Note: the PDK is modified. The flow below ran on IHP SG13G2 with a modified .lib file, in which the cells' delays, pin capacitances and power were randomly rescaled. The results are therefore not those of the original IHP SG13G2. The other PDK files (.lef, .gds, wire RC) are unchanged.

<file path="config.mk">
export PLATFORM = ihp-sg13g2
export DESIGN_NAME = tao_ifu
export DESIGN_NICKNAME = d
export VERILOG_FILES = /design/src/rtl/tao_ifu_pkg.sv /design/src/rtl/tao_ifu_tmo.sv /design/src/rtl/tao_ifu.sv
export SDC_FILE = /design/constraint.sdc
export NUM_CORES = 1
export LEC_CHECK = 0
export ABC_AREA = 0
export CORE_ASPECT_RATIO = 1.25
export CORE_MARGIN = 24
export CORE_UTILIZATION = 45
export CTS_BUF_LIST = sg13g2_buf_4 sg13g2_buf_8
export CTS_CLUSTER_SIZE = 4
export DETAILED_ROUTE_END_ITERATION = 8
export DONT_BUFFER_PORTS = 1
export LIB_FILES = /design/modified/sg13g2_stdcell_typ_1p20V_25C.lib
export MAX_ROUTING_LAYER = Metal4
export PLACE_DENSITY = 0.74
export RECOVER_POWER = 50
export SLEW_MARGIN = 0
export SYNTH_ARGS = -nofsm -noshare
export SYNTH_HDL_FRONTEND = slang
export SYNTH_SLANG_ARGS = --single-unit
</file>
<file path="constraint.sdc">
create_clock -name clk -period 2.5 [get_ports clk]
set_clock_uncertainty 0.2 [all_clocks]
set_input_delay 0.25 -clock clk [delete_from_list [all_inputs] [get_ports clk]]
set_output_delay 0.25 -clock clk [all_outputs]
set_load 0.05 [all_outputs]
</file>
<file path="src/rtl/tao_ifu_pkg.sv">
// Shared types, constants and helpers for the tao instruction fetch unit.
package tao_ifu_pkg;

  localparam int          TAO_SIZE_BUS = 32;
  localparam int          TMO_W        = 8;
  localparam logic [31:0] RESET_PC     = 32'h8000_0000;
  localparam logic [7:0]  TIMEOUT_CYC  = 8'd255;

  typedef enum logic [2:0] {
    ST_BOOT = 3'd0,
    ST_IDLE = 3'd1,
    ST_REQ  = 3'd2,
    ST_WAIT = 3'd3,
    ST_OUT  = 3'd4
  } ifu_state_e;

  // A fetch address that is not word aligned cannot be fetched at all.
  function automatic logic pc_misaligned(input logic [TAO_SIZE_BUS-1:0] pc);
    return (pc[1:0] != 2'b00);
  endfunction

  // Faulted responses never leak bus data toward decode.
  function automatic logic [TAO_SIZE_BUS-1:0] fetch_inst(input logic [TAO_SIZE_BUS-1:0] rdata,
                                                         input logic                    err);
    return err ? 32'h0000_0000 : rdata;
  endfunction

endpackage

</file>
<file path="src/rtl/tao_ifu_tmo.sv">
// Fetch timeout counter: clears on request entry, counts while a fetch is
// pending and saturates so it can never wrap back into the "alive" range.
module tao_ifu_tmo
  import tao_ifu_pkg::*;
(
  input  logic clk,
  input  logic rst,
  input  logic i_clr,
  input  logic i_en,
  output logic o_expired
);

  logic [TMO_W-1:0] r_cnt;

  // Cycle counter with clear priority and saturation at the timeout limit.
  always_ff @(posedge clk or negedge rst) begin
    if (!rst) begin
      r_cnt <= 8'd0;
    end else if (i_clr) begin
      r_cnt <= 8'd0;
    end else if (i_en && (r_cnt != TIMEOUT_CYC)) begin
      r_cnt <= r_cnt + 8'd1;
    end else begin
      r_cnt <= r_cnt;
    end
  end

  assign o_expired = (r_cnt == TIMEOUT_CYC);

endmodule

</file>
<file path="src/rtl/tao_ifu.sv">
// Instruction fetch unit: issues one instruction-memory read per fetch
// address, bounds the wait with a timeout and hands a packet to decode.
module tao_ifu
  import tao_ifu_pkg::*;
(
  input  logic                    clk,
  input  logic                    rst,
  input  logic [TAO_SIZE_BUS-1:0] i_pc,
  input  logic                    i_pc_vld,
  output logic                    imem_req,
  output logic [TAO_SIZE_BUS-1:0] imem_addr,
  input  logic                    imem_gnt,
  input  logic                    imem_rvalid,
  input  logic [TAO_SIZE_BUS-1:0] imem_rdata,
  input  logic                    imem_err,
  output logic                    ifu_vld,
  input  logic                    ifu_rdy,
  output logic [TAO_SIZE_BUS-1:0] ifu_pc,
  output logic [TAO_SIZE_BUS-1:0] ifu_inst,
  output logic                    ifu_err
);

  ifu_state_e              r_state;
  logic [TAO_SIZE_BUS-1:0] r_pc;
  logic                    r_orphan;
  logic                    r_imem_req;
  logic [TAO_SIZE_BUS-1:0] r_imem_addr;
  logic                    r_ifu_vld;
  logic [TAO_SIZE_BUS-1:0] r_ifu_pc;
  logic [TAO_SIZE_BUS-1:0] r_ifu_inst;
  logic                    r_ifu_err;

  logic                    w_hs;
  logic                    w_take_pc;
  logic                    w_pc_mis;
  logic                    w_orph_next;
  logic                    w_tmo_clr;
  logic                    w_tmo_en;
  logic                    w_tmo_exp;
  logic [TAO_SIZE_BUS-1:0] w_rsp_inst;

  // A new pc is only taken in IDLE or together with a completed handshake.
  assign w_hs        = (r_state == ST_OUT) && ifu_rdy;
  assign w_take_pc   = i_pc_vld && ((r_state == ST_IDLE) || w_hs);
  assign w_pc_mis    = pc_misaligned(i_pc);
  // The orphan flag as it will be next cycle: a late response clears it.
  assign w_orph_next = r_orphan && !imem_rvalid;
  assign w_tmo_clr   = (r_state == ST_BOOT) || (w_take_pc && !w_pc_mis);
  assign w_tmo_en    = (r_state == ST_REQ) || (r_state == ST_WAIT);
  assign w_rsp_inst  = fetch_inst(imem_rdata, imem_err);

  tao_ifu_tmo u_tmo (
    .clk       (clk),
    .rst       (rst),
    .i_clr     (w_tmo_clr),
    .i_en      (w_tmo_en),
    .o_expired (w_tmo_exp)
  );

  // Fetch sequencer with all bus and packet outputs registered.
  always_ff @(posedge clk or negedge rst) begin
    if (!rst) begin
      r_state     <= ST_BOOT;
      r_pc        <= RESET_PC;
      r_orphan    <= 1'b0;
      r_imem_req  <= 1'b0;
      r_imem_addr <= RESET_PC;
      r_ifu_vld   <= 1'b0;
      r_ifu_pc    <= RESET_PC;
      r_ifu_inst  <= 32'h0000_0000;
      r_ifu_err   <= 1'b0;
    end else begin
      if (r_orphan && imem_rvalid) begin
        r_orphan <= 1'b0;
      end
      case (r_state)
        ST_BOOT: begin
          r_state     <= ST_REQ;
          r_pc        <= RESET_PC;
          r_imem_addr <= RESET_PC;
          r_imem_req  <= !w_orph_next;
        end
        ST_IDLE, ST_OUT: begin
          if (w_take_pc) begin
            r_pc        <= i_pc;
            r_imem_addr <= i_pc;
            if (w_pc_mis) begin
              r_state    <= ST_OUT;
              r_imem_req <= 1'b0;
              r_ifu_vld  <= 1'b1;
              r_ifu_pc   <= i_pc;
              r_ifu_inst <= 32'h0000_0000;
              r_ifu_err  <= 1'b1;
            end else begin
              r_state    <= ST_REQ;
              r_imem_req <= !w_orph_next;
              r_ifu_vld  <= 1'b0;
            end
          end else if (w_hs) begin
            r_state   <= ST_IDLE;
            r_ifu_vld <= 1'b0;
          end
        end
        ST_REQ: begin
          if (r_imem_req && imem_gnt && imem_rvalid) begin
            r_state    <= ST_OUT;
            r_imem_req <= 1'b0;
            r_ifu_vld  <= 1'b1;
            r_ifu_pc   <= r_pc;
            r_ifu_inst <= w_rsp_inst;
            r_ifu_err  <= imem_err;
          end else if (r_imem_req && imem_gnt) begin
            r_state    <= ST_WAIT;
            r_imem_req <= 1'b0;
          end else if (w_tmo_exp) begin
            r_state    <= ST_OUT;
            r_imem_req <= 1'b0;
            r_ifu_vld  <= 1'b1;
            r_ifu_pc   <= r_pc;
            r_ifu_inst <= 32'h0000_0000;
            r_ifu_err  <= 1'b1;
          end else begin
            r_imem_req <= !w_orph_next;
          end
        end
        ST_WAIT: begin
          if (imem_rvalid) begin
            r_state    <= ST_OUT;
            r_ifu_vld  <= 1'b1;
            r_ifu_pc   <= r_pc;
            r_ifu_inst <= w_rsp_inst;
            r_ifu_err  <= imem_err;
          end else if (w_tmo_exp) begin
            r_state    <= ST_OUT;
            r_orphan   <= 1'b1;
            r_ifu_vld  <= 1'b1;
            r_ifu_pc   <= r_pc;
            r_ifu_inst <= 32'h0000_0000;
            r_ifu_err  <= 1'b1;
          end
        end
        default: begin
          r_state <= ST_BOOT;
        end
      endcase
    end
  end

  assign imem_req  = r_imem_req;
  assign imem_addr = r_imem_addr;
  assign ifu_vld   = r_ifu_vld;
  assign ifu_pc    = r_ifu_pc;
  assign ifu_inst  = r_ifu_inst;
  assign ifu_err   = r_ifu_err;

endmodule
</file>
<file path="ihp-sg13g2_excerpts/config.mk">
# Some lines of ihp-sg13g2/config.mk
# A value set with ?= is a default, which the design's own settings replace.
export DONT_USE_CELLS += \
sg13g2_lgcp_1 \
sg13g2_sighold \
sg13g2_slgcp_1 \
sg13g2_dfrbp_2
export MIN_ROUTING_LAYER    ?= Metal2
export MAX_ROUTING_LAYER    ?= Metal5
</file>
<file path="ihp-sg13g2_excerpts/tech.lef">
# Some lines of ihp-sg13g2/lef/sg13g2_tech.lef
LAYER Metal1
  TYPE ROUTING ;
  DIRECTION HORIZONTAL ;
  PITCH 0.42 ;
  WIDTH 0.16 ;
END Metal1
LAYER Metal2
  TYPE ROUTING ;
  DIRECTION VERTICAL ;
  PITCH 0.48 ;
  WIDTH 0.20 ;
END Metal2
LAYER Metal3
  TYPE ROUTING ;
  DIRECTION HORIZONTAL ;
  PITCH 0.42 ;
  WIDTH 0.20 ;
END Metal3
LAYER Metal4
  TYPE ROUTING ;
  DIRECTION VERTICAL ;
  PITCH 0.48 ;
  WIDTH 0.20 ;
END Metal4
LAYER Metal5
  TYPE ROUTING ;
  DIRECTION HORIZONTAL ;
  PITCH 0.42 ;
  WIDTH 0.20 ;
END Metal5
# Some lines of ihp-sg13g2/lef/sg13g2_stdcell.lef
SITE CoreSite
  CLASS CORE ;
  SIZE 0.48 BY 3.78 ;
END CoreSite
</file>
<file path="ihp-sg13g2_excerpts/setRC.tcl">
# Some lines of ihp-sg13g2/setRC.tcl
# kohm/um and pF/um, for estimates until the routed wires are extracted.
set_layer_rc -layer Metal2 -resistance 2.53519E-03 -capacitance 1.69121E-04
set_layer_rc -layer Metal3 -resistance 1.54329E-03 -capacitance 1.82832E-04
set_layer_rc -layer Metal4 -resistance 6.31424E-04 -capacitance 1.66454E-04
set_layer_rc -layer Metal5 -resistance 6.84051E-04 -capacitance 8.57431E-05
set_wire_rc -signal -resistance 2.07259E-03 -capacitance 1.73072E-04
set_wire_rc -clock -resistance 2.48603E-03 -capacitance 1.44812E-04
</file>
<file path="ihp-sg13g2_excerpts/modified/cells.lib">
/* modified .lib (not the original values) */
/* An excerpt, not the whole library; the values are the modified ones that the flow read. Cells:
   for some kinds of gate, the type with the most instances after synthesis (run 1). It also covers
   part of the worst setup path after layout (run 1). Delay tables are given for some arcs of that
   path, cut to the rows and columns near its slews and loads. The other tables are samples, cut to
   their first index points. Other cells, attributes and tables are omitted. */
/* /design/modified/sg13g2_stdcell_typ_1p20V_25C.lib (modified) */
library (sg13g2_stdcell_typ_1p20V_25C) {
  delay_model : table_lookup;
  capacitive_load_unit (1,pf);
  leakage_power_unit : "1pW";
  time_unit : "1ns";
  voltage_unit : "1V";
  nom_voltage : 1.2;
  power_lut_template (POWER_7x7ds1) {
    variable_1 : input_transition_time;
    variable_2 : total_output_net_capacitance;
  }
  lu_table_template (TIMING_DELAY_7x7ds1) {
    variable_1 : input_net_transition;
    variable_2 : total_output_net_capacitance;
  }
  power_lut_template (passive_POWER_7x1ds1) {
    variable_1 : input_transition_time;
  }
  cell (sg13g2_a21o_1) {
    area : 12.7008;
    cell_leakage_power : 294.431;
    pin (X) {
      direction : "output";
      function : "((A1*A2)+B1)";
      internal_power () {
        related_pin : "B1";
        rise_power (POWER_7x7ds1) {
          index_1 ("0.0186, 0.0966");
          index_2 ("0.001, 0.0234, 0.039");
          values ( \
            "0.00552708, 0.00589509, 0.00589636", \
            "0.00521222, 0.00552455, 0.00564314" \
          );
        }
      }
    }
    pin (A1) {
      direction : "input";
      capacitance : 0.00244582;
    }
    pin (A2) {
      direction : "input";
      capacitance : 0.00252661;
    }
    pin (B1) {
      direction : "input";
      capacitance : 0.00236847;
    }
  }
  cell (sg13g2_a21oi_2) {
    area : 14.5152;
    pin (Y) {
      direction : "output";
      function : "!((A1*A2)+B1)";
      timing () {
        related_pin : "A2";
        timing_sense : negative_unate;
        timing_type : combinational;
        cell_fall (TIMING_DELAY_7x7ds1) {
          index_1 ("0.0966, 0.174, 0.3294, 0.6408");
          index_2 ("0.001, 0.0468");
          values ( \
            "0.0618305, 0.157781", \
            "0.0779729, 0.186822", \
            "0.100161, 0.234783", \
            "0.129697, 0.309697" \
          );
        }
      }
    }
    pin (A1) {
      direction : "input";
      capacitance : 0.00523174;
    }
    pin (A2) {
      direction : "input";
      capacitance : 0.00547225;
    }
    pin (B1) {
      direction : "input";
      capacitance : 0.0050761;
    }
  }
  cell (sg13g2_and2_1) {
    area : 9.072;
    cell_leakage_power : 140.362;
    pin (X) {
      direction : "output";
      function : "(A*B)";
    }
    pin (A) {
      direction : "input";
      capacitance : 0.00302565;
    }
    pin (B) {
      direction : "input";
      capacitance : 0.00301798;
    }
  }
  cell (sg13g2_and4_1) {
    area : 14.5152;
    pin (X) {
      direction : "output";
      function : "(A*B*C*D)";
      timing () {
        related_pin : "B";
        timing_sense : positive_unate;
        timing_type : combinational;
        cell_rise (TIMING_DELAY_7x7ds1) {
          index_1 ("0.0966, 0.174");
          index_2 ("0.0234, 0.039");
          values ( \
            "0.365628, 0.434694", \
            "0.40359, 0.472937" \
          );
        }
      }
    }
    pin (A) {
      direction : "input";
      capacitance : 0.00282003;
    }
    pin (B) {
      direction : "input";
      capacitance : 0.00296999;
    }
    pin (C) {
      direction : "input";
      capacitance : 0.00296452;
    }
    pin (D) {
      direction : "input";
      capacitance : 0.00297399;
    }
  }
  cell (sg13g2_buf_1) {
    area : 7.2576;
    cell_leakage_power : 185.333;
    pin (X) {
      direction : "output";
      function : "A";
      timing () {
        related_pin : "A";
        timing_sense : positive_unate;
        timing_type : combinational;
        cell_fall (TIMING_DELAY_7x7ds1) {
          index_1 ("0.0966, 0.174");
          index_2 ("0.001, 0.0234, 0.039");
          values ( \
            "0.116255, 0.193305, 0.240836", \
            "0.143373, 0.222311, 0.26999" \
          );
        }
      }
    }
    pin (A) {
      direction : "input";
      capacitance : 0.00226339;
    }
  }
  cell (sg13g2_dfrbpq_1) {
    area : 48.9888;
    cell_leakage_power : 832.141;
    pin (Q) {
      direction : "output";
      function : "IQ";
      timing () {
        related_pin : "CLK";
        timing_sense : non_unate;
        timing_type : rising_edge;
        cell_rise (TIMING_DELAY_7x7ds1) {
          index_1 ("0.0186, 0.0966");
          index_2 ("0.001, 0.0234");
          values ( \
            "0.242284, 0.343412", \
            "0.300519, 0.402538" \
          );
        }
      }
    }
    pin (CLK) {
      direction : "input";
      capacitance : 0.00304665;
      internal_power () {
        rise_power (passive_POWER_7x1ds1) {
          index_1 ("0.0186, 0.0966, 0.174");
          values ( \
            "0.0173435, 0.016737, 0.0167784" \
          );
        }
      }
    }
    pin (D) {
      direction : "input";
      capacitance : 0.00156158;
    }
    pin (RESET_B) {
      direction : "input";
      capacitance : 0.00559533;
    }
    ff (IQ,IQN) {
      clear : "RESET_B'";
      clocked_on : "CLK";
      next_state : "D";
    }
  }
  cell (sg13g2_inv_1) {
    area : 5.4432;
    cell_leakage_power : 73.0837;
    pin (Y) {
      direction : "output";
      function : "!(A)";
      timing () {
        related_pin : "A";
        timing_sense : negative_unate;
        timing_type : combinational;
        cell_rise (TIMING_DELAY_7x7ds1) {
          index_1 ("0.0186, 0.0966, 0.174");
          index_2 ("0.001, 0.0234, 0.039");
          values ( \
            "0.0298188, 0.123101, 0.185799", \
            "0.0577584, 0.1847, 0.249896", \
            "0.071716, 0.233493, 0.306294" \
          );
        }
      }
    }
    pin (A) {
      direction : "input";
      capacitance : 0.00223661;
    }
  }
  cell (sg13g2_mux2_1) {
    area : 18.144;
    cell_leakage_power : 465.581;
    pin (X) {
      direction : "output";
      function : "(!S*A0)+(S*A1)";
      timing () {
        related_pin : "A0";
        timing_sense : positive_unate;
        timing_type : combinational;
        cell_rise (TIMING_DELAY_7x7ds1) {
          index_1 ("0.0186, 0.0966, 0.174");
          index_2 ("0.001, 0.0234, 0.039");
          values ( \
            "0.0940926, 0.1782, 0.231068", \
            "0.136389, 0.220893, 0.273875", \
            "0.165171, 0.250739, 0.303891" \
          );
        }
      }
    }
    pin (A0) {
      direction : "input";
      capacitance : 0.00319763;
    }
    pin (A1) {
      direction : "input";
      capacitance : 0.0033173;
    }
    pin (S) {
      direction : "input";
      capacitance : 0.00580786;
    }
  }
  cell (sg13g2_nand2_1) {
    area : 7.2576;
    cell_leakage_power : 141.367;
    pin (Y) {
      direction : "output";
      function : "!(A*B)";
    }
    pin (A) {
      direction : "input";
      capacitance : 0.00294365;
    }
    pin (B) {
      direction : "input";
      capacitance : 0.00303768;
    }
  }
  cell (sg13g2_nand2_2) {
    area : 10.8864;
    pin (Y) {
      direction : "output";
      function : "!(A*B)";
      timing () {
        related_pin : "A";
        timing_sense : negative_unate;
        timing_type : combinational;
        cell_fall (TIMING_DELAY_7x7ds1) {
          index_1 ("0.174, 0.3294");
          index_2 ("0.001, 0.0468, 0.078");
          values ( \
            "0.103386, 0.351992, 0.474145", \
            "0.130534, 0.448733, 0.591532" \
          );
        }
      }
    }
    pin (A) {
      direction : "input";
      capacitance : 0.00570345;
    }
    pin (B) {
      direction : "input";
      capacitance : 0.00582739;
    }
  }
  cell (sg13g2_nor2_1) {
    area : 7.2576;
    cell_leakage_power : 82.9235;
    pin (Y) {
      direction : "output";
      function : "!(A+B)";
      timing () {
        related_pin : "A";
        timing_sense : negative_unate;
        timing_type : combinational;
        cell_rise (TIMING_DELAY_7x7ds1) {
          index_1 ("0.0186, 0.0966");
          index_2 ("0.001, 0.0234");
          values ( \
            "0.0432063, 0.178105", \
            "0.0675789, 0.210161" \
          );
        }
      }
    }
    pin (A) {
      direction : "input";
      capacitance : 0.00285824;
    }
    pin (B) {
      direction : "input";
      capacitance : 0.00274392;
    }
  }
  cell (sg13g2_o21ai_1) {
    area : 9.072;
    cell_leakage_power : 182.362;
    pin (Y) {
      direction : "output";
      function : "!((A1+A2)*B1)";
      timing () {
        related_pin : "A2";
        timing_sense : negative_unate;
        timing_type : combinational;
        cell_rise (TIMING_DELAY_7x7ds1) {
          index_1 ("0.0186, 0.0966, 0.174, 0.3294");
          index_2 ("0.001, 0.0234");
          values ( \
            "0.086556, 0.320219", \
            "0.130088, 0.372948", \
            "0.160642, 0.424457", \
            "0.204722, 0.520208" \
          );
        }
      }
      internal_power () {
        related_pin : "B1";
        rise_power (POWER_7x7ds1) {
          index_1 ("0.0186, 0.0966, 0.174");
          index_2 ("0.001, 0.0234");
          values ( \
            "0.00258921, 0.00337439", \
            "0.00235473, 0.00301353", \
            "0.00258143, 0.00279237" \
          );
        }
      }
    }
    pin (A1) {
      direction : "input";
      capacitance : 0.003911;
    }
    pin (A2) {
      direction : "input";
      capacitance : 0.0038751;
    }
    pin (B1) {
      direction : "input";
      capacitance : 0.00372317;
    }
  }
  cell (sg13g2_or2_1) {
    area : 9.072;
    cell_leakage_power : 173.491;
    pin (X) {
      direction : "output";
      function : "(A+B)";
      timing () {
        related_pin : "A";
        timing_sense : positive_unate;
        timing_type : combinational;
        cell_rise (TIMING_DELAY_7x7ds1) {
          index_1 ("0.0186, 0.0966");
          index_2 ("0.001, 0.0234, 0.039");
          values ( \
            "0.074404, 0.16149, 0.218822", \
            "0.12346, 0.211237, 0.268638" \
          );
        }
      }
    }
    pin (A) {
      direction : "input";
      capacitance : 0.00288844;
    }
    pin (B) {
      direction : "input";
      capacitance : 0.00268763;
    }
  }
  cell (sg13g2_xor2_1) {
    area : 14.5152;
    cell_leakage_power : 192.21;
    pin (X) {
      direction : "output";
      function : "(A^B)";
      timing () {
        related_pin : "A";
        timing_sense : non_unate;
        timing_type : combinational;
        cell_rise (TIMING_DELAY_7x7ds1) {
          index_1 ("0.0186, 0.0966, 0.174");
          index_2 ("0.001, 0.0234");
          values ( \
            "0.0569644, 0.184947", \
            "0.0847194, 0.217054", \
            "0.101704, 0.244081" \
          );
        }
      }
    }
    pin (A) {
      direction : "input";
      capacitance : 0.00551546;
    }
    pin (B) {
      direction : "input";
      capacitance : 0.00493019;
    }
  }
}
</file>
# results with the modified .lib
Yosys cells after proc, flatten, opt, wreduce, memory -nomap -nowiden:

Index checks and enable logic that the tools add are counted.

* equality and inequality tests: 10
* muxes and demuxes: 52
* add/subtract/negate cells: 1
* reduce and logical (&&, ||, !) cells: 25

Operators with widths (number)
* $mux 32: 14
* $pmux 32 s3: 2
* $pmux 32 s2: 1
* $mux 1: 22
* $mux 3: 7
* $mux 8: 2
* $pmux 3 s4: 1
* $pmux 1 s3: 3
* $add 8x1->8 const B: 1
* $eq 8x8->1 const B: 1
* $logic_and 1x1->1: 8
* $ne 8x8->1 const B: 1
* $eq 3x2->1 const B: 2
* $reduce_bool 2->1: 3
* $reduce_bool 3->1: 2
* $ne 2x2->1 const B: 2
* $reduce_and 2->1: 2
* $reduce_and 4->1: 1
* $eq 3x1->1 const B: 1
* $eq 3x3->1 const B: 1
* $logic_not 1->1: 3
* $logic_not 3->1: 1
* $logic_or 1x1->1: 3
* $ne 3x2->1 const B: 1
* 3 further kinds: 3

* register bits after elaboration: 111
* input bits: 71
* word-level logic and storage cells: 97

Longest topological paths before layout:

Gate-level depths: netlist (run 1).

* word-level depth: 7
* depth in mapped cells: 9
* gate-level depth less buffers: 5

Modules after synthesis:

Synthesis (run 1) repeated with hierarchy kept, for this count alone.

* cells, all modules: 551
* area, all modules: 9478.9 sq um

Modules (own cells, without submodules)
* tao_ifu: times used 1, area an instance 8724.1 sq um, cells an instance 506
* tao_ifu_tmo: times used 1, area an instance 754.8 sq um, cells an instance 45

Least setup slack after synthesis (run 1):

No wires, ideal clock.

* path kind: reg2reg
* from: reg r_imem_req (netlist: imem_req)
* to: reg r_ifu_inst[10] (netlist: ifu_inst[10])
* buffers on the path: 2
* cell stages (with the launch flop): 8
* slack: 552 ps
* data arrival time: 1565 ps
* period minus slack after synthesis: 1948 ps
* data required time: 2116 ps
* cells stage by stage: dfrbpq_1 -> nand2_1 -> nand2_1 -> o21ai_1 -> a21oi_2 -> buf_16 -> buf_16 -> a21o_1

* longest elaborated chain between the ends: 4

RTL lines
* start: declaration: line tao_ifu.sv:26 `logic r_imem_req;`
* start signal: assignment: line tao_ifu.sv:81 `r_imem_req <= !w_orph_next;`
* start signal: assignment: line tao_ifu.sv:96 `r_imem_req <= !w_orph_next;`
* start signal: assignment: line tao_ifu.sv:123 `r_imem_req <= !w_orph_next;`
* $logic_and 1x1->1 (*): line tao_ifu.sv:105, tao_ifu.sv:112
* $logic_and 1x1->1: line tao_ifu.sv:105 `if (r_imem_req && imem_gnt && imem_rvalid) begin`
* $ne 3x2->1 (no source line) or $mux 32 (tied branches)
* $reduce_and 4->1 (no source line) or $pmux 32 s3 (tied branches)
* end signal: assignment: line tao_ifu.sv:110 `r_ifu_inst <= w_rsp_inst;`
* end signal: assignment: line tao_ifu.sv:131 `r_ifu_inst <= w_rsp_inst;`
* end: declaration: line tao_ifu.sv:30 `logic [TAO_SIZE_BUS-1:0] r_ifu_inst;`

Mark *: on every way between the ends. The rest lies on a longest branch, timed or not.
A chain may end at the register's enable or synchronous reset.

Worst setup path after layout (run 1):

* from: reg u_tmo.r_cnt[1]
* to: reg r_ifu_inst[14] (netlist: ifu_inst[14])

* longest elaborated chain between the ends: 5

RTL lines
* start: declaration: line tao_ifu_tmo.sv:13 `logic [TMO_W-1:0] r_cnt;`
* start signal: assignment: line tao_ifu_tmo.sv:22 `r_cnt <= r_cnt + 8'd1;`
* start signal: assignment: line tao_ifu_tmo.sv:24 `r_cnt <= r_cnt;`
* $eq 8x8->1 (*): line tao_ifu_tmo.sv:28 `assign o_expired = (r_cnt == TIMEOUT_CYC);`
* $mux 32 (*)
* $mux 32 (2 in series)
* $pmux 32 s3 (*)

Mark *: on every way between the ends. The rest lies on a longest branch, timed or not. The select of a mux whose other input is x is not followed.

Use of the excerpt's cells after synthesis (run 1):

Instances and area
* dfrbpq_1: number 111, area of all instances 5437.8 sq um
* a21o_1: number 66, area of all instances 838.3 sq um
* nand2_1: number 40, area of all instances 290.3 sq um
* inv_1: number 38, area of all instances 206.8 sq um
* o21ai_1: number 37, area of all instances 335.7 sq um
* and2_1: number 36, area of all instances 326.6 sq um
* buf_1: number 18, area of all instances 130.6 sq um
* nor2_1: number 18, area of all instances 130.6 sq um
* xor2_1: number 4, area of all instances 58.1 sq um
* or2_1: number 4, area of all instances 36.3 sq um
* and4_1: number 2, area of all instances 29.0 sq um
* mux2_1: number 1, area of all instances 18.1 sq um
* a21oi_2: number 1, area of all instances 14.5 sq um
* nand2_2: number 1, area of all instances 10.9 sq um
* types not in the excerpt (17): number 172, area of all instances 1964.8 sq um
* all cells: number 549, area of all instances 9828.5 sq um

Cell delays on the worst setup path of the routed design (run 1):

With extracted wires. A load is pins plus wire; the timer also models wire resistance, so a delay can differ from the table's value at that load.

* path kind: reg2reg
* launch clock arrival: 0.3223 ns

Arc by arc
* dfrbpq_1: pins CLK -> Q, edge in and out rise -> rise, input wire delay 0.0000 ns, input slew 0.0469 ns, fanout 4, output load 0.0204 pF, arc delay 0.3511 ns, arrival at the output 0.6734 ns
* and4_1: pins B -> X, edge in and out rise -> rise, input wire delay 0.0002 ns, input slew 0.1396 ns, fanout 6, output load 0.0266 pF, arc delay 0.4008 ns, arrival at the output 1.0743 ns
* nand2_2: pins A -> Y, edge in and out rise -> fall, input wire delay 0.0003 ns, input slew 0.1921 ns, fanout 5, output load 0.0215 pF, arc delay 0.2211 ns, arrival at the output 1.2957 ns
* o21ai_1: pins A2 -> Y, edge in and out fall -> rise, input wire delay 0.0002 ns, input slew 0.1729 ns, fanout 2, output load 0.0105 pF, arc delay 0.2716 ns, arrival at the output 1.5674 ns
* a21oi_2: pins A2 -> Y, edge in and out rise -> fall, input wire delay 0.0001 ns, input slew 0.2232 ns, fanout 6, output load 0.0279 pF, arc delay 0.1534 ns, arrival at the output 1.7210 ns
* buf_1: pins A -> X, edge in and out fall -> fall, input wire delay 0.0005 ns, input slew 0.1166 ns, fanout 5, output load 0.0211 pF, arc delay 0.1926 ns, arrival at the output 1.9141 ns
* buf_1: pins A -> X, edge in and out fall -> fall, input wire delay 0.0004 ns, input slew 0.1015 ns, fanout 8, output load 0.0311 pF, arc delay 0.2185 ns, arrival at the output 2.1329 ns
* a21o_1: pins A2 -> X, edge in and out fall -> fall, input wire delay 0.0002 ns, input slew 0.1392 ns, fanout 1, output load 0.0059 pF, arc delay 0.1423 ns, arrival at the output 2.2754 ns

* data arrival time: 2.2755 ns
* data required time: 2.4472 ns
* slack: 0.1716 ns

# results with the modified .lib
==> results of run 1 <==
-- layer usage --
| metal | track usage [%] | share of wire, % | routed length (microns) | vias up |
|---|---|---|---|---|
| Metal5 | - | 0 | 0 | - |
| Metal4 | 0.6553 | 4.6 | 1038 | 0 |
| Metal1 | - | - | - | 2168 |
| Metal3 | 10.46 | 38 | 8636 | 144 |
| Metal2 | 21.66 | 57 | 13010 | 2140 |
-- worst max-delay path: cells and delay by family (launching register included) --
kind                   cells  cell delay [ps]
buffers and inverters      2              410
AOI/OAI and AO/OA          3              560
and+or+nand+nor            2              620
DFF                        1              350
-- cell type report --
class	instances	share of cell area, %
inverters	38	1.833
repair buffers	135	14.45
clock buffers	18	3.682
flip-flops and latches	111	48.18
multi-input cells	356	31.85
-- power groups by stage --
stage	Combinational, mW	Clock [mW]	Sequential (mW)
final	1.57	1.00	6.62
after global routing	1.74	1.08	6.69
after CTS	1.54	1.02	6.64
after detailed placement	1.45	0	6.70
after global placement	1.38	0	6.68
after floorplan	1.17	0	6.48
-- state kept, by name, indices dropped and copies added (netlist names) --
register / cells
imem_req: 1
ifu_vld: 1
imem_addr: 32
r_state: 3
ifu_pc: 32
r_orphan: 1
ifu_err: 1
ifu_inst: 32
u_tmo.r_cnt: 8
-- worst paths after layout --
path / from / end / cells after the start
setup reg to reg: u_tmo.r_cnt[1] / ifu_inst[14] / 7
max in group asynchronous: rst / ifu_inst[2] / 1
setup / recovery: u_tmo.r_cnt[1] / ifu_inst[14] / 7
hold / removal: rst / ifu_inst[31] / 0
hold reg to reg: r_orphan / r_orphan / 2
min in group clk: imem_rvalid / r_state[0] / 3
-- through the flow --
| step | hold slack, ps | utilization, % |
|---|---|---|
| 2_1_floorplan | 166.8 | - |
| 3_3_place_gp | 138.4 | 45.38 |
| 3_5_place_dp | 139.0 | 45.38 |
| 4_1_cts | 0.1739 | 52.49 |
| 5_1_grt | 29.90 | 52.60 |
| 6_report | -96.50 | 52.60 |
-- kinds of logic (layout without fill, tap and decap cells) --
family                    count (synthesis)  after routing  share of synthesized area, %
muxes                                     1              1                        0.1846
and+or+nand+nor                         194            194                         18.41
xor gates and xnor gates                  5              5                        0.7384
buffers and inverters                    82            191                         8.215
DFF                                     111            111                         55.33
AOI/OAI and AO/OA                       156            156                         17.13
-- timing repair --
item | 4_1_cts | 5_1_grt
gates resized for setup | 0 | 4
setup endpoints to repair | 0 | 28
hold endpoints to repair | 106 | 0
setup buffers | 0 | 1
hold buffers | 68 | 0
-- cell usage in the layout (no fill, tap or decap), types with 2 or more instances in the layout --
master         instances
dfrbpq_1             111
dlygate4sd3_1         68
a21o_1                66
buf_1                 59
a21oi_1               45
nand2_1               40
inv_1                 38
o21ai_1               37
and2_1                36
nand3_1               34
nand3b_1              33
nor2_1                18
buf_8                 18
nand2b_1               8
buf_2                  6
nor2b_1                5
nor3_1                 5
a22oi_1                4
or2_1                  4
xor2_1                 4
nand4_1                3
a221oi_1               3
and4_1                 2
and3_1                 2
buf_4                  2
==> run metrics, run 1 <==
min Tclk post-route=about 2300 ps; critical path class=flip-flop to flip-flop; critical-path cell list=and4_1 > nand2_2 > o21ai_1 > a21oi_2 > buf_1 > buf_1 > a21o_1; PnR worst setup slack=171.6 ps; Iter 0 DRT Violations=between 300 and 400; largest net degree at the start of global routing=roughly 110; ranking of synthesized cells by area=dfrbpq_1 (55%), a21o_1 (8.5%), nand3b_1 (4.3%), a21oi_1 (4.2%), o21ai_1 (3.4%); Antenna Nets Post-Route=0; Synth Flop Type=dfrbpq_1; multi-input logic area=about 3600 sq um; Clock Root Buffer=buf_8; WP data required=approximately 2500 ps; crit path DAT=between 2000 and 2500 ps; RSZ-0062 raised after global routing=no; clk slew on worst S/H paths=50 ps; WHS=-96.50 ps; CP Launch Type=flip-flop; sequential cell area=between 5000 and 6000 sq um; max-fanout violation count=1; final setup fails=0; worst slack, placed=183.9 ps; routed vias/inst=6.766; register area share after synthesis=a little under three fifths; share of layout cells above drive strength 1=about 4.6%; Core Region=around 21000 sq um; Cell Rows=43; die area=roughly 38000 sq um; WL per Instance=~34 microns; CP endpoint kind=flip-flop; # diodes=0; Power Density=about 800 nW/um^2; Min-Delay Path Class=input port to async pin; initial core utilization=45.81%; total power=9.190 mW; CTS tree=done; RePlAce Congestion=a little under 0.7; setup TNS=0 ps; Fmax=around 430 MHz; first-pass GRT wire length=roughly 34 mm; Max Slew Vio Count=0; die height=roughly 210 microns; peak supply drop=0.005188 V; Worst slew margin=just over 80%; failing checks=negative hold slack, max-fanout violations; cell leakage power=around 1100 nW; Avg Cell Area, Syn=between 15 and 20 sq um; Mapped Area=9829 sq um; final instance area=11290 sq um; switching pwr=~2.7 mW; first-pass iteration count of the detailed router=4; antenna violations before repair=0; Final period util=roughly 93%; reg-to-reg slack, setup=~170 ps; # IOs=170; Fin. Hold Viols=between 100 and 150; CP Max Fanout=8; CTS max path bufs=2; Crit path top cell by count=buf_1; status=complete, but fails checks; Synth area leader=dfrbpq_1; Synth warnings=1; Routed Wire Length=roughly 23 mm; DP Cell Count=571; grt total ovfl=0; Slowest cell on crit path=and4_1; # Taps=0; vias in the first global route=roughly 4400; total number of vias=approximately 4500; GRT Util Overall=between 10% and 20%; Synth Instances=about 550; FF+latch count, synth=111; top-count cell post-synth=dfrbpq_1; H-tree depth=4; nets=730; fill count=roughly 1100; Seq pwr share=72.1%; Critical Path Max Stage Delay=about 400 ps; DP Wirelength=around 17 mm; CTS Sinks=~110; combinational share of power=between 10% and 20%; max_cap viols=0; Clk network pwr share=a little over a tenth; area grow syn2layout=14.82%; Worst-Skew Late Latency=around 330 ps; Mapped Nets=between 600 and 700; top post-synthesis cells by count=dfrbpq_1 (111), a21o_1 (66), a21oi_1 (45); port bufs=0; final non-filler cell total=around 660; drc violations=0; DIE WIDTH=about 180 microns; CTS Buf Count=17; Yosys top cell area share=a little under three fifths; Int Pwr=6.535 mW; switching share of power=roughly 29%; Tightest Pin Transition=~470 ps; placed inst area=9736 sq um; Cell variety after synth=31
No activity file was read; power rests on OpenSTA's default activity.
==> run 2, diff against run 1 <==
--- a/config.mk
+++ b/config.mk
@@ -7,7 +7,7 @@
 export LEC_CHECK = 0
 export ABC_AREA = 0
 export CORE_ASPECT_RATIO = 1.25
-export CORE_MARGIN = 24
+export CORE_MARGIN = 20
 export CORE_UTILIZATION = 45
 export CTS_BUF_LIST = sg13g2_buf_4 sg13g2_buf_8
 export CTS_CLUSTER_SIZE = 4
# results with the modified .lib
==> run metrics, run 2 (synthesized netlist as in run 1, its figures left out) <==
Buf+Inv Stages, Crit Path=2; critical path depth=7; CP Max Fanout=8; # diodes=0; Worst slew margin=between 70% and 80%; critical path class=flip-flop to flip-flop; post-CTS sizing=0; initial core utilization=45.81%; RSZ-0062 raised after global routing=no; share of layout cells above drive strength 1=under 10%; min Tclk post-route=around 2300 ps; H-tree depth=4; Reg2Reg Depth=7; die height=between 200 and 250 microns; critical-path cell list=and4_1 > nand2_2 > o21ai_1 > a21oi_2 > buf_4 > buf_1 > a21o_1; most frequent cells in the layout=dfrbpq_1 (111), dlygate4sd3_1 (69), a21o_1 (66); DIE WIDTH=around 170 microns; reg-to-reg slack, setup=approximately 180 ps; Hold Buf Count CTS=between 60 and 70; total power=slightly above 9 mW; die area=~35000 sq um; grt total ovfl=0; Crit. Startpoint=u_tmo.r_cnt[0]; Power Density=~800 nW/um^2; DP Wirelength=15.96 mm; WHS=-89.64 ps; Fin. Hold Viols=79; CTS max path bufs=2; Worst-Skew Late Latency=~330 ps; CTS tree=done; final non-filler cell total=658; antenna violations before repair=0; Min-Delay Path Class=input port to async pin; vias in the first global route=between 4000 and 5000; clk slew on worst S/H paths=~50 ps; area grow syn2layout=14.88%; RePlAce Congestion=approximately 0.7; CTS Sinks=111; CP Launch Type=flip-flop; Iter 0 DRT Violations=around 330; # IOs=170; Slowest cell on crit path=and4_1; drc violations=0; Post-CTS Setup Bufs=0; CP endpoint kind=flip-flop; Antenna Nets Post-Route=0; crit path to=ifu_inst[8]; nets=730; DP Cell Count=about 570; GRT Util Overall=a little under an eighth; Max Slew Vio Count=0; crit path DAT=2270 ps; final setup fails=0; Clock Root Buffer=buf_8; Crit Reg-Reg Endpoint=ifu_inst[8]; Critical Path Max Stage Delay=approximately 380 ps; status=complete, but fails checks; Core Region=approximately 21000 sq um; failing checks=negative hold slack, max-fanout violations; Final period util=92.81%; Cell Rows=between 40 and 50; most common cell after layout, fill and taps aside=dfrbpq_1; Fmax=431.0 MHz; max_cap viols=0; largest net degree at the start of global routing=84; CTS Buf Count=17; # Taps=0; cell leakage power=1060 nW; setup TNS=0 ps; Tightest Pin Transition=522.0 ps; peak supply drop=around 0.0084 V; WL per Instance=~34 microns; Routed Wire Length=approximately 22 mm; R2R Path Start=u_tmo.r_cnt[0]; max-fanout violation count=1; first-pass iteration count of the detailed router=4; routed vias/inst=6.771; port bufs=0; first-pass GRT wire length=32.47 mm; Largest delay share family, worst path=simple AND/OR/NAND/NOR gates; total number of vias=about 4500; WP data required=2450 ps
==> run 2: cell count changes in the layout (fill, tap and decap cells not counted), sizes merged <==
| cell | change |
|---|---|
| buf | -1 |
| dlygate4sd3 | +1 |
==> run 2: worst reg2reg max path, delay by kind of cell (launching register included) <==
kind                   cells  stage delay, ps
AO/OA/AOI/OAI              3             600
AND/OR/NAND/NOR            2             600
buffers and inverters      2             380
flip-flops                 1             360
==> run 2: routing by layer <==
layer | wire, microns | track usage [%] | vias to the layer above
Metal3 | 8508 | 11.30 | 152
Metal2 | 12650 | 22.70 | 2140
Metal5 | 0 | - | -
Metal1 | - | - | 2163
Metal4 | 905 | 0.2413 | 0
==> run 2: metrics by stage <==
stage	setup slack [ps]	instance area (sq um)	util, %
2_1_floorplan	551.7	9829	-
3_3_place_gp	307.9	9720	45.30
3_5_place_dp	238.4	9720	45.30
4_1_cts	224.9	11250	52.41
5_1_grt	37.05	11290	52.63
6_report	179.6	11290	52.63
==> run 2: how the worst min path moves through the flow <==
stage | start | to | slack [ps]
finish | rst | ifu_inst[7] | -90
global placement | imem_rvalid | r_orphan | 140
CTS | rst | ifu_inst[1] | 1
detailed placement | imem_rvalid | r_orphan | 140
floorplan | r_orphan | r_orphan | 170
global route | i_pc_vld | r_state[0] | 0.4
==> run 2: area by class of cell <==
class | count | area (sq um)
Inverter | 38 | 206.8
Clock buffer | 18 | 415.5
Multi-Input combinational cell | 356 | 3583
Sequential cell | 111 | 5438
Timing Repair Buffer | 135 | 1647
Fill cell | 1124 | 10160
==> run 2: power breakdown <==
group | switching, mW | total [mW] | internal (mW)
Sequential | 1.39 | 6.62 | 5.23
Clock | 0.422 | 1.01 | 0.583
Combinational | 0.838 | 1.55 | 0.714
==> run 3, diff against run 2 <==
--- a/config.mk
+++ b/config.mk
@@ -9,7 +9,6 @@
 export CORE_ASPECT_RATIO = 1.25
 export CORE_MARGIN = 20
 export CORE_UTILIZATION = 45
-export CTS_BUF_LIST = sg13g2_buf_4 sg13g2_buf_8
 export CTS_CLUSTER_SIZE = 4
 export DETAILED_ROUTE_END_ITERATION = 8
 export DONT_BUFFER_PORTS = 1
# results with the modified .lib
==> run metrics, run 3 (synthesized netlist as in run 1, its figures left out) <==
RSZ-0062 raised after global routing=no; nets=737; max-fanout violation count=4; Metal3 WL=between 8 and 9 mm; WL per Instance=~35 microns; drc violations=0; max_cap viols=1; Clock Root Buffer=buf_8; CP Max Fanout=8; initial core utilization=a little under half; post-CTS sizing=0; CTS tree=done; Final period util=just over 90%; area grow syn2layout=19.31%; clk slew on worst S/H paths=approximately 40 ps; CTS max path bufs=2; Iter 0 DRT Violations=roughly 290; failing checks=max-capacitance violations, max-fanout violations; port bufs=0; # IOs=170; cell leakage power=between 1000 and 1500 nW; Min-Delay Path Class=input port to flip-flop; Routed Wire Length=between 20 and 25 mm; first-pass GRT wire length=about 33 mm; status=complete, but fails checks; CP Launch Type=flip-flop; RePlAce Congestion=around 0.69; largest net degree at the start of global routing=75; CTS Sinks=between 100 and 150; # diodes=0; Routed Metal2 length=between 10 and 15 mm; Reg2Reg Depth=7; crit path DAT=roughly 2400 ps; share of layout cells above drive strength 1=under 10%; Fin. Hold Viols=0; Worst slew margin=about a quarter; CP endpoint kind=flip-flop; Worst-Skew Late Latency=between 400 and 500 ps; total power=slightly below 10 mW; Cell Rows=43; setup TNS=0 ps; die height=205.2 microns; DIE WIDTH=approximately 170 microns; final setup fails=0; H-tree depth=4; CTS Buf Count=17; peak supply drop=about 0.0078 V; WP data required=roughly 2500 ps; Post-CTS Setup Bufs=0; DP Wirelength=between 15 and 20 mm; routed vias/inst=~6.8; Core Region=between 20000 and 25000 sq um; vias in the first global route=approximately 4400; most common cell after layout, fill and taps aside=dfrbpq_1; Max Slew Vio Count=0; # Taps=0; critical path class=flip-flop to flip-flop; most frequent cells in the layout=dfrbpq_1 (111), dlygate4sd3_1 (73), a21o_1 (66); Power Density=840.5 nW/um^2; first-pass iteration count of the detailed router=4; die area=between 30000 and 40000 sq um; total number of vias=around 4500; Metal4 wire len=roughly 1.0 mm; Hold Path Depth=4; Fmax=roughly 430 MHz; GRT Util Overall=between 10% and 20%; min Tclk post-route=about 2300 ps; Antenna Nets Post-Route=0; antenna violations before repair=0; grt total ovfl=0; Tightest Pin Transition=between 1500 and 2000 ps
-- run 3: worst paths after layout --
kind                                startpoint             to  slack (ps)
worst max-delay path            u_tmo.r_cnt[1]    ifu_inst[8]         160
worst min-delay path                  i_pc_vld     r_state[1]          30
worst max register to register  u_tmo.r_cnt[1]    ifu_inst[8]         160
worst min register to register        r_orphan       r_orphan         210
max in group asynchronous                  rst  imem_addr[23]         350
min in group asynchronous                  rst   imem_addr[0]         470
-- run 3: where the power goes --
part	switching, mW	internal [mW]
logic	0.871	0.719
clock network	0.515	1.12
registers	1.39	5.24
total	2.77	7.08
-- run 3: worst max-delay path: stages, from the launching register on --
cell	delay (ps)
dfrbpq_1	340
and4_1	400
nand2_2	220
o21ai_1	290
a21oi_2	160
buf_4	180
buf_1	200
a21o_1	160
-- run 3: area by class of cell --
class | instances | area (sq um)
Clock buffer | 18 | 763.9
Fill cell | 1089 | 9729
Timing Repair Buffer | 142 | 1735
Multi-Input combinational cell | 356 | 3583
Inverter | 38 | 206.8
Sequential cell | 111 | 5438
-- run 3: through the flow --
stage | setup slack [ps] | hold slack [ps] | util (%) | std cells | cell area [sq um]
4_1_cts | 201.2 | -68.91 | 54.19 | 655 | 11630
3_5_place_dp | 238.4 | 139.9 | 45.30 | 567 | 9720
2_1_floorplan | 551.7 | 166.8 | - | 549 | 9829
5_1_grt | 38.06 | 11.32 | 54.66 | 665 | 11730
6_report | 164.8 | 30.27 | 54.66 | 665 | 11730
3_3_place_gp | 307.9 | 141.6 | 45.30 | 567 | 9720
-- run 3: metal layers --
layer   track usage (%)  vias up  share of wire [%]
Metal5                -        -                  0
Metal4           0.6986        0                4.3
Metal1                -     2180                  -
Metal3            11.45      149                 38
Metal2            23.05     2170                 58
-- run 3: repair_timing --
action / CTS / global route
endpoints found under the setup margin: 0 / 0
endpoints found under the hold margin: 141 / 4
hold buffers: 70 / 4
